The PDK used here is IHP SG13G2 with a modified .lib file: the timing, capacitance and power values were changed, while the .lef, .gds and wire RC files are unchanged. All results below are for the modified .lib, and differ from what the original PDK gives.

<file path="src/rtl/seg_scan_driver_if.sv">
`default_nettype none
// ============================================================================
// Module   : seg_scan_driver_if
// Brief    : Load/blank and display-output bundle for seg_scan_driver.
// Revision : 1.0 - initial release
// ============================================================================
interface seg_scan_driver_if #(
    parameter int DIGITS = 4
);
    logic                  load;
    logic [4*DIGITS-1:0]   value;
    logic [DIGITS-1:0]     dp_in;
    logic                  blank;
    logic [6:0]            seg;
    logic                  dp;
    logic [DIGITS-1:0]     digit_en;
    logic                  frame_done;

    modport master (
        output load, value, dp_in, blank,
        input  seg, dp, digit_en, frame_done
    );

    modport slave (
        input  load, value, dp_in, blank,
        output seg, dp, digit_en, frame_done
    );
endinterface
`default_nettype wire

</file>
<file path="src/rtl/seg_scan_driver.sv">
`default_nettype none
// ============================================================================
// Module   : seg_scan_driver
// Brief    : Multiplexed 7-segment scanner with tear-free frame-aligned load.
//            Optional build macro SEG_LZ_BLANK_EN enables leading-zero blanking.
// Revision : 1.0 - initial release
// ============================================================================
module seg_scan_driver #(
    parameter int DIGITS  = 4,
    parameter int CLK_DIV = 50000
) (
    input  wire logic           clk,
    input  wire logic           rst_n,
    seg_scan_driver_if.slave    bus
);
    localparam int c_PW = $clog2(CLK_DIV);
    localparam int c_IW = (DIGITS > 1) ? $clog2(DIGITS) : 1;

    logic [c_PW-1:0]       r_presc;
    logic [c_IW-1:0]       r_idx;
    logic [4*DIGITS-1:0]   r_pend_val;
    logic [DIGITS-1:0]     r_pend_dp;
    logic                  r_pend_flag;
    logic [4*DIGITS-1:0]   r_disp_val;
    logic [DIGITS-1:0]     r_disp_dp;
    logic [6:0]            r_seg;
    logic                  r_dp;
    logic [DIGITS-1:0]     r_digit_en;

    logic                  w_tick;
    logic                  w_idx_last;
    logic                  w_wrap;
    logic [3:0]            w_nib;
    logic                  w_dpsel;
    logic                  w_suppress;
    logic [6:0]            w_seg_dec;

    assign w_tick     = (r_presc == c_PW'(CLK_DIV - 1));
    assign w_idx_last = (r_idx == c_IW'(DIGITS - 1));
    assign w_wrap     = w_tick && w_idx_last;

    function automatic logic [6:0] hex_to_seg(input logic [3:0] nib);
        logic [6:0] s;
        case (nib)
            4'h0: s = 7'b1111110;
            4'h1: s = 7'b0110000;
            4'h2: s = 7'b1101101;
            4'h3: s = 7'b1111001;
            4'h4: s = 7'b0110011;
            4'h5: s = 7'b1011011;
            4'h6: s = 7'b1011111;
            4'h7: s = 7'b1110000;
            4'h8: s = 7'b1111111;
            4'h9: s = 7'b1111011;
            4'hA: s = 7'b1110111;
            4'hB: s = 7'b0011111;
            4'hC: s = 7'b1001110;
            4'hD: s = 7'b0111101;
            4'hE: s = 7'b1001111;
            default: s = 7'b1000111;
        endcase
        return s;
    endfunction

    always_comb begin
        w_nib   = 4'h0;
        w_dpsel = 1'b0;
        for (int k = 0; k < DIGITS; k++) begin
            if (r_idx == c_IW'(k)) begin
                w_nib   = r_disp_val[4*k +: 4];
                w_dpsel = r_disp_dp[k];
            end
        end
    end

`ifdef SEG_LZ_BLANK_EN
    logic w_zero_run;

    // Walk from the most significant digit down; a digit is dark while every
    // nibble at or above it is zero. Digit 0 is never part of the walk.
    always_comb begin
        w_zero_run = 1'b1;
        w_suppress = 1'b0;
        for (int k = DIGITS - 1; k >= 1; k--) begin
            w_zero_run = w_zero_run & (r_disp_val[4*k +: 4] == 4'h0);
            if (r_idx == c_IW'(k)) begin
                w_suppress = w_zero_run;
            end
        end
    end
`else
    assign w_suppress = 1'b0;
`endif

    assign w_seg_dec = w_suppress ? 7'b0000000 : hex_to_seg(w_nib);

    always_ff @(posedge clk) begin
        if (!rst_n) begin
            r_presc     <= '0;
            r_idx       <= '0;
            r_pend_val  <= '0;
            r_pend_dp   <= '0;
            r_pend_flag <= 1'b0;
            r_disp_val  <= '0;
            r_disp_dp   <= '0;
            r_seg       <= '0;
            r_dp        <= 1'b0;
            r_digit_en  <= '0;
        end else begin
            r_presc <= w_tick ? '0 : r_presc + 1'b1;
            if (w_tick) begin
                r_idx <= w_idx_last ? '0 : r_idx + 1'b1;
            end

            // Display only changes at the frame boundary; commit uses the
            // pending contents from before this edge.
            if (w_wrap && r_pend_flag) begin
                r_disp_val <= r_pend_val;
                r_disp_dp  <= r_pend_dp;
            end

            if (bus.load) begin
                r_pend_val  <= bus.value;
                r_pend_dp   <= bus.dp_in;
                r_pend_flag <= 1'b1;
            end else if (w_wrap) begin
                r_pend_flag <= 1'b0;
            end

            if (bus.blank) begin
                r_seg      <= '0;
                r_dp       <= 1'b0;
                r_digit_en <= '0;
            end else begin
                r_seg      <= w_seg_dec;
                r_dp       <= w_dpsel;
                r_digit_en <= DIGITS'(1) << r_idx;
            end
        end
    end

    assign bus.seg        = r_seg;
    assign bus.dp         = r_dp;
    assign bus.digit_en   = r_digit_en;
    assign bus.frame_done = w_wrap;
endmodule
`default_nettype wire

</file>
<file path="src/flat_wrapper.sv">
// flat-port wrapper written by rule: the top's interface ports become plain ports
module seg_scan_driver_flat 
#(
    parameter int DIGITS  = 4,
    parameter int CLK_DIV = 50000
)
  (clk, rst_n, bus_load, bus_value, bus_dp_in, bus_blank, bus_seg, bus_dp, bus_digit_en, bus_frame_done);
  seg_scan_driver_if #(.DIGITS(DIGITS)) bus_i ();
  input  wire logic clk;
  input  wire logic rst_n;
  input wire logic [$bits(bus_i.load)-1:0] bus_load;
  input wire logic [$bits(bus_i.value)-1:0] bus_value;
  input wire logic [$bits(bus_i.dp_in)-1:0] bus_dp_in;
  input wire logic [$bits(bus_i.blank)-1:0] bus_blank;
  output wire logic [$bits(bus_i.seg)-1:0] bus_seg;
  output wire logic [$bits(bus_i.dp)-1:0] bus_dp;
  output wire logic [$bits(bus_i.digit_en)-1:0] bus_digit_en;
  output wire logic [$bits(bus_i.frame_done)-1:0] bus_frame_done;
  assign bus_i.load = bus_load;
  assign bus_i.value = bus_value;
  assign bus_i.dp_in = bus_dp_in;
  assign bus_i.blank = bus_blank;
  assign bus_seg = bus_i.seg;
  assign bus_dp = bus_i.dp;
  assign bus_digit_en = bus_i.digit_en;
  assign bus_frame_done = bus_i.frame_done;
  seg_scan_driver #(.DIGITS(DIGITS), .CLK_DIV(CLK_DIV)) u_core (.clk(clk), .rst_n(rst_n), .bus(bus_i));
endmodule
</file>
<file path="config.mk">
export PLATFORM = ihp-sg13g2
export DESIGN_NAME = seg_scan_driver_flat
export DESIGN_NICKNAME = d
export VERILOG_FILES = /design/src/rtl/seg_scan_driver_if.sv /design/src/rtl/seg_scan_driver.sv /design/src/flat_wrapper.sv
export SDC_FILE = /design/constraint.sdc
export NUM_CORES = 1
export LEC_CHECK = 0
export ABC_CLOCK_PERIOD_IN_PS = 1680
export BUFFER_PORTS_ARGS = -buffer_cell sg13g2_buf_2
export CORE_MARGIN = 20
export CORE_UTILIZATION = 59
export CTS_BUF_LIST = sg13g2_buf_8
export CTS_CLUSTER_SIZE = 5
export DETAILED_ROUTE_END_ITERATION = 10
export LIB_FILES = /design/modified/sg13g2_stdcell_typ_1p20V_25C.lib
export PLACE_DENSITY = 0.83
export SLEW_MARGIN = 20
export SYNTH_ARGS = -nofsm -noshare
export SYNTH_HDL_FRONTEND = slang
export SYNTH_SLANG_ARGS = --single-unit
</file>
<file path="constraint.sdc">
create_clock -name clk -period 1.68 [get_ports clk]
set_clock_uncertainty 0.2 [all_clocks]
set_input_delay 0.084 -clock clk [delete_from_list [all_inputs] [get_ports clk]]
set_output_delay 0.084 -clock clk [all_outputs]
set_load 0.005 [all_outputs]
</file>
<file path="ihp-sg13g2_excerpts/config.mk">
# Some lines of ihp-sg13g2/config.mk
# The design's config.mk overrides what is set with ?=.
export DONT_USE_CELLS += \
sg13g2_lgcp_1 \
sg13g2_sighold \
sg13g2_slgcp_1 \
sg13g2_dfrbp_2
export MIN_ROUTING_LAYER    ?= Metal2
export MAX_ROUTING_LAYER    ?= Metal5
</file>
<file path="ihp-sg13g2_excerpts/tech.lef">
# Some lines of ihp-sg13g2/lef/sg13g2_tech.lef
LAYER Metal2
  TYPE ROUTING ;
  DIRECTION VERTICAL ;
  PITCH 0.48 ;
  WIDTH 0.20 ;
END Metal2
LAYER Metal3
  TYPE ROUTING ;
  DIRECTION HORIZONTAL ;
  PITCH 0.42 ;
  WIDTH 0.20 ;
END Metal3
LAYER Metal4
  TYPE ROUTING ;
  DIRECTION VERTICAL ;
  PITCH 0.48 ;
  WIDTH 0.20 ;
END Metal4
LAYER Metal5
  TYPE ROUTING ;
  DIRECTION HORIZONTAL ;
  PITCH 0.42 ;
  WIDTH 0.20 ;
END Metal5
# Some lines of ihp-sg13g2/lef/sg13g2_stdcell.lef
SITE CoreSite
  CLASS CORE ;
  SIZE 0.48 BY 3.78 ;
END CoreSite
</file>
<file path="ihp-sg13g2_excerpts/setRC.tcl">
# Some lines of ihp-sg13g2/setRC.tcl
# Resistance in kohm and capacitance in pF, per um of wire. Final timing uses extracted values instead.
set_layer_rc -layer Metal2 -resistance 2.53519E-03 -capacitance 1.69121E-04
set_layer_rc -layer Metal3 -resistance 1.54329E-03 -capacitance 1.82832E-04
set_layer_rc -layer Metal4 -resistance 6.31424E-04 -capacitance 1.66454E-04
set_layer_rc -layer Metal5 -resistance 6.84051E-04 -capacitance 8.57431E-05
set_wire_rc -signal -resistance 2.07259E-03 -capacitance 1.73072E-04
set_wire_rc -clock -resistance 2.48603E-03 -capacitance 1.44812E-04
</file>
<file path="ihp-sg13g2_excerpts/modified/cells.lib">
/* modified .lib: these are not the original PDK's values */
/* Excerpt of the modified library that the flow read. It holds, for a selection of cell families,
   the type with the most total area after synthesis of run 1. Some cells of the worst setup path
   after synthesis of run 1 are included. Delay tables are given for some arcs of that path, cut to
   the rows and columns near its slews and loads. The other tables are samples, cut to their first
   index points. Other cells, attributes and tables are omitted. */
/* /design/modified/sg13g2_stdcell_typ_1p20V_25C.lib (modified) */
library (sg13g2_stdcell_typ_1p20V_25C) {
  delay_model : table_lookup;
  capacitive_load_unit (1,pf);
  leakage_power_unit : "1pW";
  time_unit : "1ns";
  voltage_unit : "1V";
  nom_voltage : 1.2;
  power_lut_template (POWER_7x7ds1) {
    variable_1 : input_transition_time;
    variable_2 : total_output_net_capacitance;
  }
  lu_table_template (TIMING_DELAY_7x7ds1) {
    variable_1 : input_net_transition;
    variable_2 : total_output_net_capacitance;
  }
  power_lut_template (passive_POWER_7x1ds1) {
    variable_1 : input_transition_time;
  }
  cell (sg13g2_a21oi_2) {
    area : 14.5152;
    cell_leakage_power : 116.762;
    pin (Y) {
      direction : "output";
      function : "!((A1*A2)+B1)";
      timing () {
        related_pin : "A2";
        timing_sense : negative_unate;
        timing_type : combinational;
        cell_rise (TIMING_DELAY_7x7ds1) {
          index_1 ("0.0186, 0.0966");
          index_2 ("0.001, 0.0468");
          values ( \
            "0.0591547, 0.215439", \
            "0.0911164, 0.253873" \
          );
        }
      }
      internal_power () {
        related_pin : "B1";
        rise_power (POWER_7x7ds1) {
          index_1 ("0.0186, 0.0966, 0.174");
          index_2 ("0.001, 0.0468");
          values ( \
            "0.00306369, 0.0037685", \
            "0.00305421, 0.00346364", \
            "0.00337765, 0.00329476" \
          );
        }
      }
    }
    pin (A1) {
      direction : "input";
      capacitance : 0.0059293;
    }
    pin (A2) {
      direction : "input";
      capacitance : 0.00620189;
    }
    pin (B1) {
      direction : "input";
      capacitance : 0.00575291;
    }
  }
  cell (sg13g2_and2_1) {
    area : 9.072;
    cell_leakage_power : 68.805;
    pin (X) {
      direction : "output";
      function : "(A*B)";
      timing () {
        related_pin : "A";
        timing_sense : positive_unate;
        timing_type : combinational;
        cell_rise (TIMING_DELAY_7x7ds1) {
          index_1 ("0.0186, 0.0966");
          index_2 ("0.001, 0.0234, 0.039");
          values ( \
            "0.0669605, 0.136433, 0.180573", \
            "0.0994721, 0.169927, 0.213991" \
          );
        }
      }
    }
    pin (A) {
      direction : "input";
      capacitance : 0.00373756;
    }
    pin (B) {
      direction : "input";
      capacitance : 0.0037281;
    }
  }
  cell (sg13g2_buf_1) {
    area : 7.2576;
    cell_leakage_power : 50.7458;
    pin (X) {
      direction : "output";
      function : "A";
    }
    pin (A) {
      direction : "input";
      capacitance : 0.0024671;
    }
  }
  cell (sg13g2_buf_4) {
    area : 14.5152;
    pin (X) {
      direction : "output";
      function : "A";
      timing () {
        related_pin : "A";
        timing_sense : positive_unate;
        timing_type : combinational;
        cell_fall (TIMING_DELAY_7x7ds1) {
          index_1 ("0.0186, 0.0966");
          index_2 ("0.001, 0.0936");
          values ( \
            "0.0549512, 0.111448", \
            "0.0878637, 0.145248" \
          );
        }
      }
    }
    pin (A) {
      direction : "input";
      capacitance : 0.00403534;
    }
  }
  cell (sg13g2_dfrbpq_1) {
    area : 48.9888;
    cell_leakage_power : 362.466;
    pin (Q) {
      direction : "output";
      function : "IQ";
      timing () {
        related_pin : "CLK";
        timing_sense : non_unate;
        timing_type : rising_edge;
        cell_rise (TIMING_DELAY_7x7ds1) {
          index_1 ("0.0186, 0.0966, 0.174");
          index_2 ("0.001, 0.0234");
          values ( \
            "0.206332, 0.292454", \
            "0.255926, 0.342807", \
            "0.289809, 0.37653" \
          );
        }
      }
    }
    pin (CLK) {
      direction : "input";
      capacitance : 0.00285277;
      internal_power () {
        rise_power (passive_POWER_7x1ds1) {
          index_1 ("0.0186, 0.0966");
          values ( \
            "0.00961072, 0.00927463" \
          );
        }
      }
    }
    pin (D) {
      direction : "input";
      capacitance : 0.00146221;
    }
    pin (RESET_B) {
      direction : "input";
      capacitance : 0.00523926;
    }
    ff (IQ,IQN) {
      clear : "RESET_B'";
      clocked_on : "CLK";
      next_state : "D";
    }
  }
  cell (sg13g2_inv_1) {
    area : 5.4432;
    cell_leakage_power : 36.5419;
    pin (Y) {
      direction : "output";
      function : "!(A)";
      timing () {
        related_pin : "A";
        timing_sense : negative_unate;
        timing_type : combinational;
        cell_rise (TIMING_DELAY_7x7ds1) {
          index_1 ("0.0186, 0.0966");
          index_2 ("0.001, 0.0234");
          values ( \
            "0.0189195, 0.0781051", \
            "0.0366467, 0.117189" \
          );
        }
      }
    }
    pin (A) {
      direction : "input";
      capacitance : 0.00367034;
    }
  }
  cell (sg13g2_mux4_1) {
    area : 38.1024;
    cell_leakage_power : 241.787;
    pin (X) {
      direction : "output";
      function : "(A0*(!S0*!S1))+(A1*(S0*!S1))+(A2*(!S0*S1))+(A3*(S0*S1))";
      timing () {
        related_pin : "A0";
        timing_sense : positive_unate;
        timing_type : combinational;
        cell_rise (TIMING_DELAY_7x7ds1) {
          index_1 ("0.0186, 0.0966, 0.174");
          index_2 ("0.001, 0.0234");
          values ( \
            "0.108619, 0.171568", \
            "0.134652, 0.197708", \
            "0.156422, 0.220227" \
          );
        }
      }
    }
    pin (A0) {
      direction : "input";
      capacitance : 0.00342235;
    }
    pin (A1) {
      direction : "input";
      capacitance : 0.00339448;
    }
    pin (A2) {
      direction : "input";
      capacitance : 0.00342069;
    }
    pin (A3) {
      direction : "input";
      capacitance : 0.00349666;
    }
    pin (S0) {
      direction : "input";
      capacitance : 0.010146;
    }
    pin (S1) {
      direction : "input";
      capacitance : 0.0061722;
    }
  }
  cell (sg13g2_nand2_1) {
    area : 7.2576;
    cell_leakage_power : 57.6844;
    pin (Y) {
      direction : "output";
      function : "!(A*B)";
      timing () {
        related_pin : "B";
        timing_sense : negative_unate;
        timing_type : combinational;
        cell_fall (TIMING_DELAY_7x7ds1) {
          index_1 ("0.0186, 0.0966, 0.174");
          index_2 ("0.001, 0.0234");
          values ( \
            "0.0294512, 0.107667", \
            "0.0501433, 0.13865", \
            "0.0621358, 0.164942" \
          );
        }
      }
      internal_power () {
        related_pin : "B";
        rise_power (POWER_7x7ds1) {
          index_1 ("0.0186, 0.0966");
          index_2 ("0.001, 0.0234, 0.039");
          values ( \
            "0.00180306, 0.00193944, 0.00191662", \
            "0.00166205, 0.00181361, 0.00181841" \
          );
        }
      }
    }
    pin (A) {
      direction : "input";
      capacitance : 0.00291479;
    }
    pin (B) {
      direction : "input";
      capacitance : 0.0030079;
    }
  }
  cell (sg13g2_nand4_1) {
    area : 10.8864;
    pin (Y) {
      direction : "output";
      function : "!(A*B*C*D)";
      timing () {
        related_pin : "B";
        timing_sense : negative_unate;
        timing_type : combinational;
        cell_fall (TIMING_DELAY_7x7ds1) {
          index_1 ("0.0966, 0.174, 0.3294");
          index_2 ("0.001, 0.0234");
          values ( \
            "0.0815678, 0.236229", \
            "0.0970502, 0.26174", \
            "0.119421, 0.308136" \
          );
        }
      }
    }
    pin (A) {
      direction : "input";
      capacitance : 0.00289974;
    }
    pin (B) {
      direction : "input";
      capacitance : 0.00304044;
    }
    pin (C) {
      direction : "input";
      capacitance : 0.00305936;
    }
    pin (D) {
      direction : "input";
      capacitance : 0.00302933;
    }
  }
  cell (sg13g2_nor2_1) {
    area : 7.2576;
    cell_leakage_power : 72.1434;
    pin (Y) {
      direction : "output";
      function : "!(A+B)";
    }
    pin (A) {
      direction : "input";
      capacitance : 0.00301027;
    }
    pin (B) {
      direction : "input";
      capacitance : 0.00288987;
    }
  }
  cell (sg13g2_nor4_2) {
    area : 21.7728;
    pin (Y) {
      direction : "output";
      function : "!(A+B+C+D)";
      timing () {
        related_pin : "C";
        timing_sense : negative_unate;
        timing_type : combinational;
        cell_rise (TIMING_DELAY_7x7ds1) {
          index_1 ("0.0186, 0.0966, 0.174");
          index_2 ("0.001, 0.0468");
          values ( \
            "0.129, 0.516773", \
            "0.162383, 0.553607", \
            "0.184823, 0.587853" \
          );
        }
      }
    }
    pin (A) {
      direction : "input";
      capacitance : 0.00570129;
    }
    pin (B) {
      direction : "input";
      capacitance : 0.00565999;
    }
    pin (C) {
      direction : "input";
      capacitance : 0.00561534;
    }
    pin (D) {
      direction : "input";
      capacitance : 0.00547863;
    }
  }
  cell (sg13g2_o21ai_1) {
    area : 9.072;
    cell_leakage_power : 87.3816;
    pin (Y) {
      direction : "output";
      function : "!((A1+A2)*B1)";
      timing () {
        related_pin : "A1";
        timing_sense : negative_unate;
        timing_type : combinational;
        cell_rise (TIMING_DELAY_7x7ds1) {
          index_1 ("0.0186, 0.0966");
          index_2 ("0.001, 0.0234, 0.039");
          values ( \
            "0.0741941, 0.248226, 0.367392", \
            "0.105837, 0.284196, 0.403676" \
          );
        }
      }
    }
    pin (A1) {
      direction : "input";
      capacitance : 0.0032704;
    }
    pin (A2) {
      direction : "input";
      capacitance : 0.00324038;
    }
    pin (B1) {
      direction : "input";
      capacitance : 0.00311334;
    }
  }
  cell (sg13g2_or2_1) {
    area : 9.072;
    cell_leakage_power : 90.767;
    pin (X) {
      direction : "output";
      function : "(A+B)";
    }
    pin (A) {
      direction : "input";
      capacitance : 0.00333281;
    }
    pin (B) {
      direction : "input";
      capacitance : 0.00310111;
    }
  }
  cell (sg13g2_or3_1) {
    area : 12.7008;
    pin (X) {
      direction : "output";
      function : "(A+B+C)";
      timing () {
        related_pin : "A";
        timing_sense : positive_unate;
        timing_type : combinational;
        cell_fall (TIMING_DELAY_7x7ds1) {
          index_1 ("0.0186, 0.0966");
          index_2 ("0.001, 0.0234, 0.039");
          values ( \
            "0.136954, 0.214146, 0.253155", \
            "0.164772, 0.242124, 0.281501" \
          );
        }
      }
    }
    pin (A) {
      direction : "input";
      capacitance : 0.00350221;
    }
    pin (B) {
      direction : "input";
      capacitance : 0.0034123;
    }
    pin (C) {
      direction : "input";
      capacitance : 0.00324416;
    }
  }
  cell (sg13g2_tiehi) {
    area : 7.2576;
    cell_leakage_power : 30.1944;
    pin (L_HI) {
      direction : "output";
      function : "1";
    }
  }
  cell (sg13g2_xor2_1) {
    area : 14.5152;
    cell_leakage_power : 99.8012;
    pin (X) {
      direction : "output";
      function : "(A^B)";
      timing () {
        related_pin : "A";
        timing_sense : non_unate;
        timing_type : combinational;
        cell_rise (TIMING_DELAY_7x7ds1) {
          index_1 ("0.0186, 0.0966, 0.174");
          index_2 ("0.001, 0.0234, 0.039");
          values ( \
            "0.0681224, 0.221174, 0.325998", \
            "0.101314, 0.25957, 0.364735", \
            "0.121626, 0.291891, 0.397937" \
          );
        }
      }
    }
    pin (A) {
      direction : "input";
      capacitance : 0.00810083;
    }
    pin (B) {
      direction : "input";
      capacitance : 0.00724121;
    }
  }
}
</file>
Results with the modified .lib:
* Word level (Yosys, flattened, before mapping)
Memories as Yosys holds them, arrays and structs flattened. A register that Yosys moved wholly into a read port is not among the register bits.
Index checks and enable logic that the tools add are counted.
W data, S select, Z words.
** Word-level totals
- Bits in registers :: 64
- Bits in read-only memories :: 112
- Input bits :: 24
- Output and inout port bits :: 13
- Logic and storage cells :: 35
- Memories :: 1
** Memories
- (name not given) :: depth 16, width 7, rd ports 1, clocked after Yosys merged registers in 1, write ports 0, RTL line seg_scan_driver.sv:44 : case (nib)
** Operators by class
- Add/sub/neg operators :: 2
- Equal/unequal tests :: 4
- Shift-type cells :: 1
- Mux-type cells :: 11
- Bitwise gates (word level) :: 1
- Reduce and logical (&&, ||, !) cells :: 6
** Operators by type and width (count)
- $add A16 B1 Y16 const B :: 1
- $eq A16 B16 Y1 const B :: 1
- $mux W4 :: 4
- $mux W1 :: 6
- $eq A2 B2 Y1 const B :: 2
- $reduce_or A2 Y1 :: 2
- $shl A1 B2 Y4 const A :: 1
- $add A2 B1 Y2 const B :: 1
- $eq A2 B1 Y1 const B :: 1
- $logic_and A1 B1 Y1 :: 2
- $logic_not A2 Y1 :: 1
- $mux W2 :: 1
- $reduce_bool A2 Y1 :: 1
- $not A1 Y1 :: 1

* Logic depth before layout (Yosys ltp)
Gate-level depths: netlist of run 1.
- Depth after elaboration :: 5
- Mapped depth :: 7
- Gate-level depth less buffers :: 5

* Least setup slack after synthesis of run 1
OpenSTA, ideal clock, no wires.
- Kind :: register to register
- Start :: register u_core.r_presc[0]
- End :: register u_core.r_disp_dp[0]
- Library setup time :: 0.172 ns
- Arrival time :: 1.160 ns
- Required time :: 1.308 ns
- Slack :: 0.148 ns
- Stages on the path, launching flop included :: 8
- Buffers on the path :: 2
- Clock period less this slack :: 1.532 ns
- Cell sequence :: dfrbpq_1 -> nand4_1 -> buf_4 -> or3_1 -> nor4_2 -> buf_2 -> nand2_1 -> a21oi_2
** On the way
- Word-level cells in the longest chain between the ends :: 3
** Ends and longest elaborated chain
- from (decl) :: RTL line seg_scan_driver.sv:19 : logic [c_PW-1:0] r_presc;
- from (signal assigned) :: RTL line seg_scan_driver.sv:110 : r_presc <= w_tick ? '0 : r_presc + 1'b1;
- $eq A16 B16 Y1 :: RTL line seg_scan_driver.sv:38 : assign w_tick = (r_presc == c_PW'(CLK_DIV - 1));
- $logic_and A1 B1 Y1 :: RTL line seg_scan_driver.sv:40 : assign w_wrap = w_tick && w_idx_last;
- $logic_and A1 B1 Y1 :: RTL line seg_scan_driver.sv:117 : if (w_wrap && r_pend_flag) begin
- to (signal assigned) :: RTL line seg_scan_driver.sv:119 : r_disp_dp <= r_pend_dp;
- to (decl) :: RTL line seg_scan_driver.sv:25 : logic [DIGITS-1:0] r_disp_dp;
Every way passes these cells.
A chain may end at the register's enable or synchronous reset.

* Final worst setup path of run 1
- Start :: register u_core.r_presc[12]
- End :: register u_core.r_disp_val[11]
** On the way
- Word-level cells in the longest chain between the ends :: 3
** Ends and longest elaborated chain
- $eq A16 B16 Y1 :: RTL line seg_scan_driver.sv:38
- $logic_and A1 B1 Y1 :: RTL line seg_scan_driver.sv:40
- $logic_and A1 B1 Y1 :: RTL line seg_scan_driver.sv:117
- to (signal assigned) :: RTL line seg_scan_driver.sv:118 : r_disp_val <= r_pend_val;
- to (decl) :: RTL line seg_scan_driver.sv:24 : logic [4*DIGITS-1:0] r_disp_val;
Every way passes these cells.

* The excerpt's cells in the synthesized netlist of run 1
** Instances and area
- dfrbpq_1 :: count 71, total area 3478.2 µm²
- nand2_1 :: count 71, total area 515.3 µm²
- a21oi_2 :: count 20, total area 290.3 µm²
- mux4_1 :: count 5, total area 190.5 µm²
- nor2_1 :: count 24, total area 174.2 µm²
- xor2_1 :: count 10, total area 145.2 µm²
- buf_1 :: count 10, total area 72.6 µm²
- nand4_1 :: count 5, total area 54.4 µm²
- inv_1 :: count 9, total area 49.0 µm²
- nor4_2 :: count 2, total area 43.5 µm²
- or2_1 :: count 4, total area 36.3 µm²
- and2_1 :: count 3, total area 27.2 µm²
- buf_4 :: count 1, total area 14.5 µm²
- or3_1 :: count 1, total area 12.7 µm²
- o21ai_1 :: count 1, total area 9.1 µm²
- tiehi :: count 1, total area 7.3 µm²
- other types (16) :: count 92, total area 938.0 µm²
- all cells :: count 330, total area 6058.2 µm²

* Cell delays on the worst setup path before layout of run 1
OpenSTA, ideal clock, no wires.
** Start of the path
- Kind :: register to register
- Launch clock arrival :: 0.0000 ns
** Arc by arc
- dfrbpq_1 :: pins CLK->Q, edge in and out rise->rise, input slew 0.0000 ns, load 0.0196 pF, cell delay 0.2659 ns
- nand4_1 :: pins B->Y, edge in and out rise->fall, input slew 0.1169 ns, load 0.0039 pF, cell delay 0.1057 ns
- buf_4 :: pins A->X, edge in and out fall->fall, input slew 0.0774 ns, load 0.0254 pF, cell delay 0.0948 ns
- or3_1 :: pins A->X, edge in and out fall->fall, input slew 0.0315 ns, load 0.0089 pF, cell delay 0.1689 ns
- nor4_2 :: pins C->Y, edge in and out fall->rise, input slew 0.0536 ns, load 0.0116 pF, cell delay 0.2342 ns
- buf_2 :: pins A->X, edge in and out rise->rise, input slew 0.2268 ns, load 0.0313 pF, cell delay 0.1572 ns
- nand2_1 :: pins B->Y, edge in and out rise->fall, input slew 0.0694 ns, load 0.0061 pF, cell delay 0.0623 ns
- a21oi_2 :: pins A2->Y, edge in and out fall->rise, input slew 0.0434 ns, load 0.0014 pF, cell delay 0.0709 ns
** At the end point
- Arrival time :: 1.1598 ns
- Required time :: 1.3080 ns
- Slack :: 0.1482 ns

Results with the modified .lib:
==> results of run 1 <==
## what timing repair did
action,in CTS,in global routing
hold buffers,27,0
endpoints found under the hold margin,30,0
endpoints found under the setup margin,0,22
setup buffers,0,1
resized for setup,0,7
## metal layers
metal	vias up	share of wire	global-route usage
Metal5	-	0	0
Metal1	1450	-	-
Metal3	64	0.39	0.0999
Metal2	1195	0.56	0.205
Metal4	0	0.044	0.00285
## power by group through the flow
| stage | logic [W] | registers [W] | clock network, W |
|---|---|---|---|
| final | 0.000133 | 0.00204 | 0.00103 |
| after global routing | 0.000149 | 0.00205 | 0.00111 |
| after CTS | 0.000126 | 0.00204 | 0.00105 |
| after detailed placement | 0.0000966 | 0.00206 | 0 |
| after global placement | 0.0000936 | 0.00206 | 0 |
| after floorplan | 0.0000579 | 0.00206 | 0 |
## worst paths after layout
path	to	start	depth (start not counted)
setup reg to reg	u_core.r_disp_val[11]	u_core.r_presc[12]	7
hold / removal	u_core.r_pend_val[6]	bus_load	4
setup / recovery	u_core.r_disp_val[11]	u_core.r_presc[12]	7
hold reg to reg	u_core.r_disp_val[2]	u_core.r_pend_val[2]	2
## flip-flops by register name, indices dropped and copies added (netlist names)
name	flops
u_core.r_disp_val	16
u_core.r_pend_val	16
u_core.r_presc	16
u_core.bus.seg	7
u_core.bus.digit_en	4
u_core.r_disp_dp	4
u_core.r_pend_dp	4
u_core.r_idx	2
u_core.bus.dp	1
u_core.r_pend_flag	1
## cell usage in the layout (no fill, tap or decap), types with 2 or more instances in the layout
cell           count
a21oi_1           25
a21oi_2           20
a221oi_1           3
and2_1             3
buf_1             33
buf_2             44
buf_8             17
dfrbpq_1          71
dlygate4sd3_1     27
inv_1             18
mux4_1             5
nand2_1           71
nand2b_1          24
nand3_1            2
nand4_1            5
nor2_1            23
nor2b_1            3
nor3_1            12
nor4_1             3
nor4_2             2
or2_1              4
tiehi             71
xnor2_1            7
xor2_1            10
## critical path: stages (launching register included)
cell and delay [ns]:
dfrbpq_1 0.27, or2_1 0.15, or4_2 0.27, nor4_2 0.13
buf_2 0.13, buf_2 0.11, nand2_1 0.07, a21oi_2 0.09
## cell families after synthesis
logic type | synth area share
buffers and inverters | 0.0353
AND/OR/NAND/NOR | 0.218
AO/OA/AOI/OAI | 0.0958
XOR/XNOR | 0.0407
flip-flops | 0.574
other | 0.00120
multiplexers | 0.0344
## layout make-up
class,count,area share
Multi-Input combinational cell,231,0.297
Sequential cell,71,0.438
Tie cell,71,0.0648
Timing Repair Buffer,105,0.138
Clock inverter,9,0.00616
Inverter,9,0.00616
Clock buffer,17,0.0504
## through the flow
step | instance area [µm²] | cells
4_1_cts | 7930 | 512
2_1_floorplan | 6570 | 400
6_report | 7950 | 513
5_1_grt | 7950 | 513
3_3_place_gp | 7040 | 459
3_5_place_dp | 7040 | 459
==> flow_metrics.py, run 1 <==
metrics = {
    "outcome": {
        "outcome": "complete, but fails checks",
        "violations": "fanout limit",
    },
    "floorplan": {
        "chipWidth_um": 141,
        "ios": 37,
        "die_h_um": 141,
        "initial_core_util": 0.612,
        "core_area_um2": 9910,
        "rows": 26,
        "die_area_um2": 20000,
        "taps": 0,
    },
    "synth": {
        "ys_top_cells_by_count": "71 x dfrbpq_1, 71 x nand2_1, 25 x a21oi_1",
        "yosys_warnings": 1,
        "yosysTopAreaCellShare": 0.574,
        "yosys_register_bits": 71,
        "synth_ff_type": "dfrbpq_1",
        "yosysTopAreaCell": "dfrbpq_1",
        "synth.top_cells.by_area": "dfrbpq_1 57%, nand2_1 8.5%, a21oi_2 4.8%",
        "synthCells": 330,
        "ys_types": 32,
        "synth.avg_cell_area_um2": 18.4,
        "synth-seq-area-share": 0.574,
        "syn-cell-area_um2": 6060,
    },
    "power_and_ir_drop": {
        "p_per_area_nw_per_um2": 403,
        "pwr-share-clk": 0.321,
        "seq_power_share": 0.637,
        "switching_share": 0.177,
        "vdd_drop_max_uv": 5230,
        "internal_power_w": 0.00264,
        "power.share.combinational": 0.042,
        "p_sw_w": 0.000568,
        "p_leak_nw": 98.6,
        "power.total_w": 0.00321,
    },
    "placed_design": {
        "dp_worst_setup_slack_ns": 0.0705,
        "place_congestion": 0.513,
        "dpl.hpwl_mm": 7.03,
        "numPortBuffers": 36,
    },
    "route": {
        "ant_nets": 0,
        "routed_wl_mm": 10.1,
        "wl_metal3_mm": 4.00,
        "vias": 2709,
        "drc": 0,
        "wire_per_inst_um": 19.8,
        "wl_metal4_um": 450,
        "drt_iter0_drc": 126,
        "via_per_inst": 5.28,
        "metal2Wirelength_mm": 5.70,
        "firstDrtPassIters": 4,
    },
    "timing": {
        "worstMarginPinSlew_ns": 0.294,
        "fin_hold_ws_ns": 0.0402,
        "tns_ns": 0,
        "fmax_ghz": 0.625,
        "setup_violations": 0,
        "slew_headroom": 0.883,
        "final_max_slew_viol_count": 0,
        "period_share": 0.952,
        "period_needed_ns": 1.60,
        "drv_fanout": 1,
        "hold_viol_final": 0,
        "setup_slack_ns": 0.0801,
    },
    "clock_tree": {
        "cts_root_buf": "buf_8",
        "clock_sinks": 71,
        "h-tree-depth": 4,
        "clk_path_buf_depth": 2,
        "clk_latency_ns": 0.20,
        "path_clk_slew_ns": 0.03,
        "cts_made_buffers": 17,
        "cts_tree": "built",
    },
    "finish": {
        "multi_input_area_um2": 2360,
        "fill_cells": 380,
        "fin_nets": 530,
        "areaGrowthSynthToFinish_pct": 31.2,
        "n_antenna_cell": 0,
        "seq_area_um2": 3480,
        "drive_above_1_share": 0.170,
        "post-route-util": 0.802,
    },
    "worst_setup_path": {
        "start_kind": "flop",
        "crit_fanout": 8,
        "required_ns": 1.51,
        "worstPathArrival_ns": 1.43,
        "ff2ff_setup_slack_ns": 0.08,
        "worst_setup_path_end_kind": "flop",
        "path_class": "reg2reg",
    },
    "global_routing": {
        "grt_pass1_vias": 2728,
        "grt_first_pass_wirelength_mm": 16.3,
        "gr-usage-all-layers": 0.0735,
        "overflow": 0,
        "grt_max_degree": 17,
        "grt_antenna_before_repair": 0,
    },
    "hold_path": {
        "hp-class": "in2reg",
    },
    "flow_run": {
        "drv_cap": 0,
    },
}
Note: power is estimated with default switching activity, not from simulation.
==> run 2, diff against run 1 <==
--- a/config.mk
+++ b/config.mk
@@ -14,6 +14,7 @@
 export DETAILED_ROUTE_END_ITERATION = 10
 export LIB_FILES = /design/modified/sg13g2_stdcell_typ_1p20V_25C.lib
 export PLACE_DENSITY = 0.83
+export RECOVER_POWER = 25
 export SLEW_MARGIN = 20
 export SYNTH_ARGS = -nofsm -noshare
 export SYNTH_HDL_FRONTEND = slang
Results with the modified .lib:
==> run 2 against run 1 <==
Net effect: the run still ends with fanout limit unresolved; via count decreased by 0.63%; maximum frequency about the same; hold slack barely moved; sequential share of layout area rose by 0.13 points; die area stayed put; cell count unchanged; wire length decreased by 0.21%; clock power about the same; sequential power about the same; setup slack got worse by 0.00095 ns.
==> flow_metrics.py, run 2 (synthesized netlist as in run 1, its figures left out) <==
metrics = {
    "finish": {
        "fill_cells": 386,
        "fin_nets": 530,
        "multi_input_area_um2": 2360,
        "areaGrowthSynthToFinish_pct": 30.8,
        "reg.largest.list": "u_core.r_disp_val (16), u_core.r_pend_val (16), u_core.r_presc (16)",
        "drive_above_1_share": 0.144,
        "layout_common_cells": "71 x nand2_1, 71 x dfrbpq_1, 71 x tiehi",
        "post-route-util": 0.800,
        "seq_area_um2": 3480,
        "n_antenna_cell": 0,
    },
    "route": {
        "wire_per_inst_um": 19.7,
        "drc": 0,
        "drt_iter0_drc": 132,
        "via_per_inst": 5.25,
        "routed_wl_mm": 10.1,
        "firstDrtPassIters": 4,
        "vias": 2692,
        "ant_nets": 0,
    },
    "worst_setup_path": {
        "required_ns": 1.51,
        "worst_setup_path_end_kind": "flop",
        "cpPeakStageDelay_ns": 0.27,
        "crit_fanout": 8,
        "reg2reg_from": "u_core.r_presc[12]",
        "worstPathArrival_ns": 1.43,
        "path_class": "reg2reg",
        "crit_family": "simple AND/OR/NAND/NOR gates",
        "cpMostUsedCell": "buf_2",
        "cp-startpoint": "u_core.r_presc[12]",
        "cp_slowest_cell": "dfrbpq_1",
        "start_kind": "flop",
        "crit_buf_inv": 2,
        "crit_chain": "or2_1, or4_2, nor4_2, buf_2, buf_2, nand2_1, a21oi_2",
    },
    "global_routing": {
        "gr-usage-all-layers": 0.0735,
        "grt_max_degree": 17,
        "grt_first_pass_wirelength_mm": 16.3,
        "overflow": 0,
        "grt_antenna_before_repair": 0,
        "grt_pass1_vias": 2728,
    },
    "power_and_ir_drop": {
        "p_leak_nw": 98.1,
        "p_sw_w": 0.000567,
        "internal_power_w": 0.00264,
        "pwr-share-clk": 0.321,
        "vdd_drop_max_uv": 5230,
        "power.share.combinational": 0.041,
        "p_per_area_nw_per_um2": 404,
        "switching_share": 0.177,
        "seq_power_share": 0.638,
    },
    "clock_tree": {
        "cts_root_buf": "buf_8",
        "path_clk_slew_ns": 0.03,
        "clk_path_buf_depth": 2,
        "cts_made_buffers": 17,
        "cts_tree": "built",
        "h-tree-depth": 4,
        "clk_latency_ns": 0.20,
        "clock_sinks": 71,
    },
    "hold_path": {
        "hp-start": "bus_load",
        "hp-class": "in2reg",
    },
    "placed_design": {
        "numPortBuffers": 36,
        "place_congestion": 0.513,
        "dp_worst_setup_slack_ns": 0.0705,
        "dpl.hpwl_mm": 7.03,
    },
    "floorplan": {
        "core_area_um2": 9910,
        "chipWidth_um": 141,
        "die_area_um2": 20000,
        "initial_core_util": 0.612,
        "taps": 0,
        "rows": 26,
        "die_h_um": 141,
        "ios": 37,
    },
    "timing": {
        "worstMarginPinSlew_ns": 0.279,
        "final_max_slew_viol_count": 0,
        "fin_hold_ws_ns": 0.0399,
        "period_needed_ns": 1.60,
        "drv_fanout": 1,
        "hold_viol_final": 0,
        "tns_ns": 0,
        "period_share": 0.953,
        "fmax_ghz": 0.625,
        "slew_headroom": 0.889,
        "setup_violations": 0,
        "setup_slack_ns": 0.0791,
    },
    "outcome": {
        "outcome": "complete, but fails checks",
        "violations": "fanout limit",
    },
    "flow_run": {
        "drv_cap": 0,
    },
}
[run 2: cell count changes in the layout (fill, tap and decap cells not counted)]
| cell | delta |
|---|---|
| buf_1 | +13 |
| buf_2 | -13 |
[run 2: cell type report]
class | count | share of cell area
Multi-Input combinational cell | 231 | 0.298
Inverter | 9 | 0.00618
Clock buffer | 17 | 0.0506
Timing Repair Buffer | 105 | 0.135
Tie cell | 71 | 0.0650
Sequential cell | 71 | 0.439
Clock inverter | 9 | 0.00618
[run 2: final timing paths]
check	end	slack [ns]	depth (start not counted)
setup / recovery	u_core.r_disp_val[11]	0.08	7
hold reg to reg	u_core.r_disp_val[2]	0.17	2
hold / removal	u_core.r_pend_val[6]	0.04	4
setup reg to reg	u_core.r_disp_val[11]	0.08	7
[run 2: tightest hold or removal path, delay by kind of cell]
family	cells	cell delay, ns
AOI/OAI and AO/OA	1	0.05
and+or+nand+nor	1	0.04
buffers and inverters	2	0.21
[run 2: power groups by stage]
stage	registers (W)	logic, W	clock network [W]
floorplan	0.00206	0.0000579	0
global placement	0.00206	0.0000936	0
detailed placement	0.00206	0.0000966	0
CTS	0.00204	0.000126	0.00105
global route	0.00205	0.000148	0.00111
finish	0.00204	0.000132	0.00103
[run 2: layer usage]
metal / vias to the layer above / global-route usage / routed length, µm
Metal1: 1449 / - / -
Metal2: 1174 / 0.205 / 5690
Metal3: 69 / 0.0999 / 3980
Metal4: 0 / 0.00285 / 453
Metal5: - / 0 / 0
[run 2: stage by stage]
step	power [W]	cells	cell area (µm²)
2_1_floorplan	0.00212	400	6570
5_1_grt	0.00330	513	7930
4_1_cts	0.00322	512	7930
3_5_place_dp	0.00216	459	7040
6_report	0.00320	513	7930
3_3_place_gp	0.00215	459	7040
[run 2: timing repair]
| item | CTS | global route |
|---|---|---|
| endpoints found under the setup margin | 0 | 22 |
| hold endpoints to repair | 30 | 0 |
| resized for setup | 0 | 7 |
| hold buffers | 27 | 0 |
| setup buffers | 0 | 1 |
==> run 3, diff against run 2 <==
--- a/config.mk
+++ b/config.mk
@@ -5,10 +5,12 @@
 export SDC_FILE = /design/constraint.sdc
 export NUM_CORES = 1
 export LEC_CHECK = 0
+export ABC_AREA = 1
 export ABC_CLOCK_PERIOD_IN_PS = 1680
 export BUFFER_PORTS_ARGS = -buffer_cell sg13g2_buf_2
+export CAP_MARGIN = 20
 export CORE_MARGIN = 20
-export CORE_UTILIZATION = 59
+export CORE_UTILIZATION = 60
 export CTS_BUF_LIST = sg13g2_buf_8
 export CTS_CLUSTER_SIZE = 5
 export DETAILED_ROUTE_END_ITERATION = 10
Results with the modified .lib:
==> run 3 against run 2 <==
Net effect: the run ends with fanout limit, setup timing unresolved; clock power about the same; non-clock buffer count is 7 higher; hold slack improved by 0.17 ns; critical path type unchanged; largest cell class unchanged.
==> flow_metrics.py, run 3 <==
metrics = {
    "finish": {
        "fin_nets": 679,
        "design_area_um2": 8470,
        "fill_cells": 376,
        "layout_common_cells": "133 x inv_1, 120 x nand2_1, 71 x tiehi",
        "stdcell_count": 662,
        "drive_above_1_share": 0.122,
        "areaGrowthSynthToFinish_pct": 32.0,
        "multi_input_area_um2": 2140,
        "reg.largest.list": "u_core.r_disp_val (16), u_core.r_pend_val (16), u_core.r_presc (16)",
        "seq_area_um2": 3500,
        "final_common_cell": "inv_1",
        "n_antenna_cell": 0,
    },
    "route": {
        "wire_per_inst_um": 18.1,
        "metal2Wirelength_mm": 6.66,
        "drt_iter0_drc": 293,
        "routed_wl_mm": 12.0,
        "vias": 3361,
        "wl_metal4_um": 952,
        "via_per_inst": 5.08,
        "drc": 0,
        "wl_metal3_mm": 4.34,
        "firstDrtPassIters": 5,
        "ant_nets": 0,
    },
    "synth": {
        "yosys_register_bits": 71,
        "synth.top_cells.by_area": "dfrbpq_1 54%, nand2_1 14%, inv_1 11%",
        "synthCells": 470,
        "yosysMostFrequentCell": "inv_1",
        "ys_top_cells_by_count": "130 x inv_1, 122 x nand2_1, 71 x dfrbpq_1",
        "synth_ff_type": "dfrbpq_1",
        "synth-seq-area-share": 0.542,
        "syn-cell-area_um2": 6410,
        "ys_types": 18,
        "yosysTopAreaCell": "dfrbpq_1",
        "yosysTopAreaCellShare": 0.542,
        "yosys_warnings": 1,
        "synth.avg_cell_area_um2": 13.6,
    },
    "floorplan": {
        "core_area_um2": 10100,
        "initial_core_util": 0.632,
        "ios": 37,
        "die_h_um": 143,
        "chipWidth_um": 143,
        "die_area_um2": 20600,
        "rows": 26,
        "taps": 0,
    },
    "global_routing": {
        "use_metal2": 0.220,
        "grt_antenna_before_repair": 0,
        "gr-usage-all-layers": 0.0776,
        "metal3_usage": 0.104,
        "overflow": 0,
        "grt_first_pass_wirelength_mm": 17.7,
        "grt-busiest-layer": "Metal2",
        "gr-usage-metal4": 0,
        "grt_pass1_vias": 2967,
        "grt_max_degree": 17,
    },
    "worst_setup_path": {
        "crit_fanout": 3,
        "path_depth": 11,
        "crit_chain": "nand4_1, inv_2, nand4_1, inv_1, nand4_1, inv_1, nand4_1, buf_1, nand2b_1, nand3_1, inv_1",
        "worstRegToRegCells": 11,
        "cpPeakStageDelay_ns": 0.26,
        "crit_family": "simple AND/OR/NAND/NOR gates",
        "cp_slowest_cell": "dfrbpq_2",
        "worst_setup_path_end_kind": "flop",
        "worstPathArrival_ns": 1.54,
        "crit_buf_inv": 5,
        "start_kind": "flop",
        "cpMostUsedCell": "nand4_1",
        "required_ns": 1.52,
        "path_class": "reg2reg",
    },
    "placed_design": {
        "dpl.hpwl_mm": 8.03,
        "placed_area_um2": 7360,
        "numPortBuffers": 36,
        "place_congestion": 0.495,
        "dp_worst_setup_slack_ns": 0.0161,
        "dp.cells": 592,
    },
    "timing": {
        "worstMarginPinSlew_ns": 0.277,
        "final_max_slew_viol_count": 0,
        "setup_violations": 2,
        "period_share": 1.01,
        "fmax_ghz": 0.590,
        "drv_fanout": 1,
        "rsz0062_at_grt": "yes",
        "setup_slack_ns": -0.0154,
        "slew_headroom": 0.890,
        "period_needed_ns": 1.70,
        "hold_viol_final": 0,
    },
    "clock_tree": {
        "path_clk_slew_ns": 0.02,
        "h-tree-depth": 4,
        "clk_path_buf_depth": 2,
        "clock_sinks": 71,
        "clk_latency_ns": 0.20,
        "cts_tree": "built",
        "cts_root_buf": "buf_8",
        "cts_made_buffers": 17,
    },
    "power_and_ir_drop": {
        "vdd_drop_max_uv": 6330,
        "power.total_w": 0.00322,
        "p_per_area_nw_per_um2": 380,
        "p_leak_nw": 95.3,
    },
    "hold_path": {
        "hp-class": "reg2reg",
        "whs_path_depth": 2,
    },
    "outcome": {
        "violations": "fanout limit, setup timing",
        "outcome": "complete, but fails checks",
    },
    "flow_run": {
        "drv_cap": 0,
    },
}
run 3: through the flow:
step                      hold WS [ns]  TNS, ns  utilization
after floorplan                 0.0428        0            -
after global placement          0.0970        0        0.726
after detailed placement        0.0964        0        0.726
after CTS                        0.214        0        0.810
after global routing             0.236   -0.477        0.835
final                            0.209  -0.0276        0.835
run 3: timing repair:
action | 4_1_cts | 5_1_grt
gates cloned | 0 | 0
hold buffers | 23 | 0
setup buffers | 1 | 20
hold endpoints to repair | 30 | 0
resized for setup | 3 | 38
endpoints found under the setup margin | 4 | 31
pin swaps | 0 | 12
run 3: worst register-to-register path: stages, from the launching register on:
cell	delay, ns
dfrbpq_2	0.26
nand4_1	0.16
inv_2	0.05
nand4_1	0.11
inv_1	0.07
nand4_1	0.17
inv_1	0.08
nand4_1	0.15
buf_1	0.12
nand2b_1	0.04
nand3_1	0.09
inv_1	0.04
run 3: cell type report:
type / instances / area share
flip-flops and latches: 71 / 0.414
multi-input cells: 250 / 0.253
repair buffers: 112 / 0.132
inverters: 132 / 0.0870
tie cells: 71 / 0.0609
clock buffers: 17 / 0.0474
clock inverters: 9 / 0.00579
run 3: path summary, 6_finish.rpt:
check                                       start  slack, ns            endpoint
worst max-delay path            u_core.r_presc[3]      -0.02  u_core.r_presc[13]
worst min-delay path            u_core.r_presc[6]       0.21   u_core.r_presc[6]
worst max register to register  u_core.r_presc[3]      -0.02  u_core.r_presc[13]
worst min register to register  u_core.r_presc[6]       0.21   u_core.r_presc[6]
run 3: where the power goes:
group	internal (W)	switching (W)
clock	0.000551	0.000475
combinational	0.0000563	0.0000916
sequential	0.00203	0.00000831
total	0.00264	0.000575
run 3: kinds of logic after synthesis:
kind of cell           Yosys count  synth area share
AND/OR/NAND/NOR                185             0.230
buffers and inverters          148             0.132
flip-flops                      71             0.542
AO/OA/AOI/OAI                   65            0.0948
other                            1           0.00113
run 3: routing by layer:
layer,part of all wire,vias to the layer above
Metal2,0.56,1426
Metal3,0.36,162
Metal5,0.000084,-
Metal4,0.080,2
Metal1,-,1771
